`config.mk`:
```
export PLATFORM = ihp-sg13g2
export DESIGN_NAME = param_code_detonator
export DESIGN_NICKNAME = d
export VERILOG_FILES = /design/src/rtl/param_code_detonator.sv
export SDC_FILE = /design/constraint.sdc
export NUM_CORES = 1
export LEC_CHECK = 0
export BUFFER_PORTS_ARGS = -buffer_cell sg13g2_buf_4
export CAP_MARGIN = 25
export CORE_ASPECT_RATIO = 0.6
export CORE_MARGIN = 30
export CORE_UTILIZATION = 34
export CTS_BUF_LIST = sg13g2_buf_8
export DETAILED_ROUTE_END_ITERATION = 7
export PLACE_DENSITY_LB_ADDON = 0.3
export SYNTH_ARGS = -nofsm -noshare
export SYNTH_HDL_FRONTEND = slang
export SYNTH_SLANG_ARGS = --single-unit
```
`constraint.sdc`:
```
create_clock -name clk -period 2 [get_ports clk]
set_input_delay 0.4 -clock clk [delete_from_list [all_inputs] [get_ports clk]]
set_output_delay 0.4 -clock clk [all_outputs]
set_load 0.005 [all_outputs]
```
`src/rtl/param_code_detonator.sv`:
```
// Detonator control core: BCD code entry, arming, firing and a retry
// limit with a timed lockout. Keys arrive as debounced levels.
//
// state    | meaning
// IDLE     | waiting for setup key, idle lamp lit
// SETUP    | entering the arming code
// ARMED    | code stored, waiting for fire request
// ENTRY    | entering the code to detonate
// DETONATE | fired, red LED lit until wait_t
// LOCKOUT  | too many wrong codes, timed lock
module param_code_detonator #(
  parameter int DIGITS      = 4,
  parameter int MAX_TRIES   = 3,
  parameter int LOCK_CYCLES = 50000000
) (
  input  logic                clk,
  input  logic                rst,
  input  logic                wait_t,
  input  logic                setup,
  input  logic                ready,
  input  logic                fire,
  input  logic                sure,
  input  logic [3:0]          A,
  input  logic                confirm,
  output logic                lt,
  output logic                bt,
  output logic                rt_en,
  output logic                disp_en,
  output logic [4*DIGITS-1:0] passport,
  output logic [3:0]          tries_left,
  output logic                locked
);

  localparam int PW   = 4 * DIGITS;
  localparam int CNTW = $clog2(DIGITS + 1);
  localparam int LCW  = $clog2(LOCK_CYCLES);

  localparam logic [2:0] S_IDLE     = 3'd0;
  localparam logic [2:0] S_SETUP    = 3'd1;
  localparam logic [2:0] S_ARMED    = 3'd2;
  localparam logic [2:0] S_ENTRY    = 3'd3;
  localparam logic [2:0] S_DETONATE = 3'd4;
  localparam logic [2:0] S_LOCKOUT  = 3'd5;

  localparam logic [CNTW-1:0] CNT_FULL  = CNTW'(DIGITS);
  localparam logic [3:0]      TRIES_MAX = 4'(MAX_TRIES);
  localparam logic [LCW-1:0]  LOCK_LOAD = LCW'(LOCK_CYCLES - 1);

  // key bit order: wait_t, confirm, sure, fire, ready, setup
  logic [5:0]      keys;
  logic [5:0]      key_prev_q, key_prev_d;
  logic [5:0]      key_evt_q, key_evt_d;
  logic [2:0]      state_q, state_d;
  logic [PW-1:0]   passport_q, passport_d;
  logic [PW-1:0]   code_q, code_d;
  logic [CNTW-1:0] count_q, count_d;
  logic [3:0]      tries_q, tries_d;
  logic [LCW-1:0]  lock_q, lock_d;

  logic ev_wait, ev_confirm, ev_sure, ev_low, ev_fire, ev_ready, ev_setup;
  logic full, digit_ok;

  assign keys = {wait_t, confirm, sure, fire, ready, setup};

  // Rising-edge detection; the event is registered so all actions land
  // two cycles after the key rises.
  always_comb begin
    key_prev_d = keys;
    key_evt_d  = keys & ~key_prev_q;
  end

  // Only the highest-priority event of a cycle survives.
  always_comb begin
    ev_wait    = key_evt_q[5];
    ev_confirm = key_evt_q[4] & ~key_evt_q[5];
    ev_sure    = key_evt_q[3] & ~key_evt_q[4] & ~key_evt_q[5];
    ev_low     = ~|key_evt_q[5:3];
    ev_fire    = key_evt_q[2] & ev_low;
    ev_ready   = key_evt_q[1] & ev_low;
    ev_setup   = key_evt_q[0] & ev_low;
    full       = (count_q == CNT_FULL);
    digit_ok   = ev_sure & (A <= 4'd9) & ~full;
  end

  // Next-state and datapath update for the sequencing FSM.
  always_comb begin
    state_d    = state_q;
    passport_d = passport_q;
    code_d     = code_q;
    count_d    = count_q;
    tries_d    = tries_q;
    lock_d     = lock_q;
    case (state_q)
      S_IDLE: begin
        if (ev_setup) begin
          state_d    = S_SETUP;
          passport_d = '0;
          count_d    = '0;
        end
      end
      S_SETUP: begin
        if (ev_wait) begin
          state_d = S_IDLE;
        end else if (digit_ok) begin
          passport_d = (passport_q << 4) | PW'(A);
          count_d    = count_q + 1'b1;
        end else if (ev_ready && full) begin
          code_d  = passport_q;
          state_d = S_ARMED;
        end
      end
      S_ARMED: begin
        if (ev_wait) begin
          state_d = S_IDLE;
        end else if (ev_fire) begin
          state_d    = S_ENTRY;
          passport_d = '0;
          count_d    = '0;
        end
      end
      S_ENTRY: begin
        if (ev_wait) begin
          state_d = S_IDLE;
        end else if (ev_confirm) begin
          if (full && (passport_q == code_q)) begin
            state_d = S_DETONATE;
          end else begin
            tries_d = tries_q - 4'd1;
            if (tries_q == 4'd1) begin
              state_d = S_LOCKOUT;
              lock_d  = LOCK_LOAD;
            end else begin
              state_d = S_ARMED;
            end
          end
        end else if (digit_ok) begin
          passport_d = (passport_q << 4) | PW'(A);
          count_d    = count_q + 1'b1;
        end
      end
      S_DETONATE: begin
        if (ev_wait) state_d = S_IDLE;
      end
      S_LOCKOUT: begin
        if (lock_q == '0) begin
          state_d = S_ARMED;
          tries_d = TRIES_MAX;
        end else begin
          lock_d = lock_q - 1'b1;
        end
      end
      default: state_d = S_IDLE;
    endcase
    // returning to idle always wipes the code and restores the retry budget
    if (ev_wait && (state_q == S_SETUP || state_q == S_ARMED || state_q == S_ENTRY ||
                    state_q == S_DETONATE)) begin
      code_d     = '0;
      passport_d = '0;
      count_d    = '0;
      tries_d    = TRIES_MAX;
    end
  end

  // State and datapath registers.
  always_ff @(posedge clk or posedge rst) begin
    if (rst) begin
      key_prev_q <= '0;
      key_evt_q  <= '0;
      state_q    <= S_IDLE;
      passport_q <= '0;
      code_q     <= '0;
      count_q    <= '0;
      tries_q    <= TRIES_MAX;
      lock_q     <= '0;
    end else begin
      key_prev_q <= key_prev_d;
      key_evt_q  <= key_evt_d;
      state_q    <= state_d;
      passport_q <= passport_d;
      code_q     <= code_d;
      count_q    <= count_d;
      tries_q    <= tries_d;
      lock_q     <= lock_d;
    end
  end

  // Lamp and display decode from registered state.
  always_comb begin
    lt         = (state_q == S_IDLE);
    bt         = (state_q == S_ARMED) || (state_q == S_ENTRY);
    rt_en      = (state_q == S_DETONATE) || (state_q == S_LOCKOUT);
    disp_en    = (state_q == S_SETUP) || (state_q == S_ENTRY);
    locked     = (state_q == S_LOCKOUT);
    passport   = passport_q;
    tries_left = tries_q;
  end

endmodule

```
==> impl_metrics.yaml, run 1 <==
floorplan:
  num_rows: 30
  start_util_pct: 34.8
  n_tap_cell: 0
  io_pins: 37
  die_x_um: 253
  dieHeight_um: 176
  core-area_um2: 21900
  die-area_um2: 44500
power_and_ir_drop:
  swShare_pct: 29.2
  p_int_w: 0.00389
  switchingPower_w: 0.00161
  combPwrFrac_pct: 29.0
  finalPower_w: 0.00550
  p_leak_nw: 868
  peakVddDrop_mv: 5.91
  power_frac_seq_pct: 52.2
  clkPwrFrac_pct: 18.8
  p_per_area_nw_per_um2: 634
global_routing:
  grt_start_max_net_pins: 17
  grt_pass1_vias: 3716
  grt_pass1_wl_mm: 24.1
  grt_antenna_before_repair: 0
  gr-total-overflow: 0
  gr-usage-all-layers_pct: 4.61
logic_synthesis:
  synth_warnings: 1
  synth_compound_area_share_pct: 16.5
  syn_avg_cell_area_um2: 16.3
  netlist_area_um2: 7620
  yosys_register_bits: 80
  synth_comb_area_leader: "simple AND/OR/NAND/NOR gates"
  ys_seq_area_share_pct: 51.5
  synth-xor-area-share_pct: 2.48
  netlist_instances: 466
  synth_mux_area_share_pct: 1.43
  yosys.area_share.simple_pct: 22.4
  ys_types: 29
  syn_nets: 478
setup_path:
  slowest_stage: "nor4_1"
  crit_path_max_incr_delay_ns: 0.34
  cp-start-kind: "register"
  worstPathArrival_ns: 1.85
  crit_type: "register to register"
  cp_max_fo: 8
  cp.required_ns: 2.11
  rr_worst_depth: 7
  worstPathCellList: "nand2b_1 > nand4_1 > nor4_1 > a21o_1 > buf_1 > a21oi_1 > mux2_1"
  cp-end-kind: "register"
timing:
  tightest_slew_ns: 0.418
  hold_viol_final: 0
  period_share_pct: 87.0
  finalMaxSlewViolations: 0
  max_freq_mhz: 575
  tns_ns: 0
  rsz0062_at_grt: "no"
  fin_worst_skew_ns: 0.00624
  fin_crit_ns: 1.74
  slew_headroom_pct: 83.3
  setup_viol: 0
  setup_slack_ns: 0.260
  drv_fanout: 1
placed_design:
  io_buffer_count: 36
  dp_cells: 522
  gp_routability_congestion: 0.479
  post_dp_cell_area_um2: 8270
  place_ws_ns: 0.292
  dp_hpwl_mm: 11.9
cts:
  cts.hold.buffers_added: 0
  tritoncts: "built"
  clk_pin_slew_ns: 0.03
  postCtsSetupRepairBufs: 0
  cts.sinks: 80
  cts-buffers-inserted: 17
  cts_resized: 0
  clk_latency_ns: 0.23
  cts_root_buf: "buf_8"
  clockBufferDepth: 2
  cts_max_level: 4
worst_hold_path:
  holdPathStages: 1
  hold_class: "register to register"
detailed_routing:
  ant_nets: 0
  wl_per_cell_um: 28.3
  totalWireLength_mm: 15.2
  drt-vias-per-instance: 6.53
  drt_iter0_drc: 128
  drtPass1Iterations: 4
  drc: 0
  num_vias: 3522
final_layout:
  final_cell_area_um2: 8670
  fin_cells: 539
  antennaDiodeCount: 0
  final_cell_mix: "80 x dfrbpq_1, 53 x o21ai_1, 46 x buf_1"
  final_layout_size_suffix_gt1_share_pct: 11.9
  mostFrequentLayoutCell: "dfrbpq_1"
  nets: 553
  area_growth_pct: 13.9
status:
  outcome: "finished, violations left"
  violations: "max-fanout violations"
run:
  drv_cap: 0
==> worst paths after layout <==
| path | startpoint | to | slack, ns |
|---|---|---|---|
| max | passport[7] | lock_q[4] | 0.26 |
| min | key_prev_q[2] | key_evt_q[2] | 0.23 |
| max reg2reg | passport[7] | lock_q[4] | 0.26 |
| min reg2reg | key_prev_q[2] | key_evt_q[2] | 0.23 |
| max in group asynchronous | rst | lock_q[3] | 0.89 |
| min in group asynchronous | rst | key_prev_q[0] | 0.54 |
==> critical path, delay by kind of cell (launching register included) <==
family	cells	cell delay (ns)
buffers and inverters	1	0.21
DFF	1	0.24
and+or+nand+nor	3	0.66
muxes	1	0.12
AOI/OAI and AO/OA	2	0.39
==> state kept, by name, indices dropped and copies added (netlist names) <==
signal,count
count_q,3
code_q,16
tries_left,4
key_evt_q,6
key_prev_q,6
state_q,3
passport,16
lock_q,26
==> routing by layer <==
metal / up-vias / GRT usage [%] / wire length (um) / share of wire, %
Metal5: - / 0 / 23 / 0.15
Metal4: 8 / 0 / 143 / 0.94
Metal2: 1646 / 9.80 / 7130 / 47
Metal1: 1825 / - / - / -
Metal3: 43 / 8.73 / 7940 / 52
==> power groups by stage <==
stage | logic (W) | registers, W | clock network, W
6_report | 0.00159 | 0.00287 | 0.00104
5_1_grt | 0.00176 | 0.00291 | 0.00111
4_1_cts | 0.00158 | 0.00287 | 0.00105
3_5_place_dp | 0.00157 | 0.00289 | 0
3_3_place_gp | 0.00154 | 0.00288 | 0
2_1_floorplan | 0.00109 | 0.00281 | 0
==> final cells by class <==
| cell class | count | area [um2] |
|---|---|---|
| fill | 1376 | 13200 |
| sequential | 80 | 3920 |
| multi-input combinational | 319 | 3260 |
| timing repair buffer | 85 | 884 |
| clock buffer | 17 | 401 |
| inverter | 38 | 207 |
==> kinds of logic after synthesis <==
| family | count (synthesis) |
|---|---|
| compound gates | 117 |
| buf+inv | 67 |
| mux | 6 |
| xor+xnor | 13 |
| flops | 80 |
| simple gates | 183 |
==> Yosys cell counts, drive strengths merged <==
cell type	n	area (um2)
a21o	28	356
a21oi	14	127
a221oi	14	203
a22oi	8	86.8
and2	17	154
and3	3	38.1
and4	4	58.1
buf	29	229
dfrbpq	80	3920
inv	38	207
mux2	6	109
nand2	21	156
nand2b	27	245
nand3	30	272
nand3b	1	12.7
nand4	11	120
nor2	27	200
nor2b	11	99.8
nor3	13	140
nor4	10	142
o21ai	53	481
or2	8	72.6
xnor2	12	174
xor2	1	14.5
==> through the flow <==
stage / utilization [%] / hold slack [ns]
3_3_place_gp: 37.8 / 0.220
3_5_place_dp: 37.8 / 0.217
6_report: 39.6 / 0.226
2_1_floorplan: - / 0.214
5_1_grt: 39.6 / 0.229
4_1_cts: 39.6 / 0.225
(Power assumes the default switching activity.)
==> inputs of run 2 (changes only) <==
--- a/config.mk
+++ b/config.mk
@@ -9,7 +9,7 @@
 export CAP_MARGIN = 25
 export CORE_ASPECT_RATIO = 0.6
 export CORE_MARGIN = 30
-export CORE_UTILIZATION = 34
+export CORE_UTILIZATION = 40
 export CTS_BUF_LIST = sg13g2_buf_8
 export DETAILED_ROUTE_END_ITERATION = 7
 export PLACE_DENSITY_LB_ADDON = 0.3
==> impl_metrics.yaml, run 2 (synthesis gave the netlist of run 1 again) <==
setup_path:
  cp_max_fo: 8
  rr_worst_depth: 7
  r2r_setup_slack_ns: 0.13
  startpoint: "passport[7]"
  worstPathCellList: "nand2b_1 > nand4_1 > nor4_1 > a21o_1 > buf_1 > a221oi_1 > a21o_1"
  cp_top_family: "simple AND/OR/NAND/NOR gates"
  cp_num_buf_inv: 1
  cp-start-kind: "register"
  crit_type: "register to register"
  worstPathArrival_ns: 1.98
  timing.rr.end: "lock_q[17]"
  cpMostUsedCell: "a21o_1"
  r2r-start: "passport[7]"
  crit_path_max_incr_delay_ns: 0.40
  cp.required_ns: 2.11
  slowest_stage: "nor4_1"
  cp-end-kind: "register"
timing:
  slew_headroom_pct: 81.9
  drv_fanout: 1
  tightest_slew_ns: 0.454
  fin_crit_ns: 1.87
  setup_viol: 0
  rsz0062_at_grt: "no"
  hold_viol_final: 0
  fin_worst_skew_ns: 0.00546
  finalMaxSlewViolations: 0
  max_freq_mhz: 534
  period_share_pct: 93.6
  setup_slack_ns: 0.128
  tns_ns: 0
detailed_routing:
  num_vias: 3486
  drt-vias-per-instance: 6.46
  drt_iter0_drc: 173
  totalWireLength_mm: 14.9
  drc: 0
  wl_metal3_mm: 7.93
  ant_nets: 0
  dr_wl_metal4_um: 168
  wl_per_cell_um: 27.6
  drtPass1Iterations: 4
  wl_metal2_mm: 6.78
run:
  drv_cap: 0
power_and_ir_drop:
  p_per_area_nw_per_um2: 630
  switchingPower_w: 0.00158
  swShare_pct: 28.8
  p_int_w: 0.00389
  clkPwrFrac_pct: 18.8
  finalPower_w: 0.00547
  p_leak_nw: 680
  power_frac_seq_pct: 52.6
  peakVddDrop_mv: 14.9
  combPwrFrac_pct: 28.6
final_layout:
  nets: 554
  antennaDiodeCount: 0
  largest_reg_flops: 26
  top_register: "lock_q"
  final_cell_mix: "80 x dfrbpq_1, 53 x o21ai_1, 45 x buf_1"
  fin_cells: 540
  mostFrequentLayoutCell: "dfrbpq_1"
  final_cell_area_um2: 8690
  final_layout_size_suffix_gt1_share_pct: 12.2
  area_growth_pct: 14.1
status:
  outcome: "finished, violations left"
  violations: "max-fanout violations"
placed_design:
  gp_routability_congestion: 0.484
  dp_hpwl_mm: 11.8
  post_dp_cell_area_um2: 8290
  io_buffer_count: 36
  dp_cells: 523
  place_ws_ns: 0.184
worst_hold_path:
  hold_class: "register to register"
  hp-start: "key_prev_q[5]"
  holdPathStages: 1
  min_to: "key_evt_q[5]"
floorplan:
  core-area_um2: 18800
  start_util_pct: 40.5
  dieHeight_um: 167
  n_tap_cell: 0
  die_x_um: 238
  num_rows: 28
  io_pins: 37
  die-area_um2: 39700
global_routing:
  grt_antenna_before_repair: 0
  gr-total-overflow: 0
  grt_start_max_net_pins: 17
  gr-usage-all-layers_pct: 5.01
  grt_pass1_wl_mm: 23.5
  grt_pass1_vias: 3692
cts:
  cts_resized: 0
  cts.sinks: 80
  tritoncts: "built"
  postCtsSetupRepairBufs: 0
  cts-buffers-inserted: 17
  clk_pin_slew_ns: 0.03
  cts_max_level: 4
  cts.hold.buffers_added: 0
  clk_latency_ns: 0.23
  clockBufferDepth: 2
  cts_root_buf: "buf_8"
[run 2: metal layers]
metal	global-route usage [%]	up-vias	part of all wire (%)
Metal1	-	1827	-
Metal2	10.3	1612	46
Metal3	9.72	47	53
Metal4	0	0	1.1
Metal5	0	-	0
[run 2: layout make-up]
class,count,area [um2]
Fill cell,1109,10100
Multi-Input combinational cell,319,3260
Inverter,38,207
Clock buffer,17,401
Timing Repair Buffer,86,900
Sequential cell,80,3920
[run 2: per-stage QoR]
step | hold slack, ns | utilization [%]
global placement | 0.219 | 44.1
CTS | 0.227 | 46.2
floorplan | 0.214 | -
detailed placement | 0.219 | 44.1
global route | 0.233 | 46.2
finish | 0.224 | 46.2
[run 2: worst max-delay path by stage]
stage,slack [ns],to,cells past startpoint
detailed placement,0.18,lock_q[19],7
global route,0.02,lock_q[19],7
CTS,0.17,lock_q[17],7
finish,0.13,lock_q[17],7
floorplan,0.004,code_q[0],1
global placement,0.24,lock_q[19],7
[run 2: power groups by stage]
stage                     logic (W)  registers [W]  clock network [W]
after floorplan             0.00109        0.00281                  0
after global placement      0.00153        0.00289                  0
after detailed placement    0.00156        0.00289                  0
after CTS                   0.00157        0.00288            0.00105
after global routing        0.00173        0.00291            0.00110
final                       0.00157        0.00288            0.00103
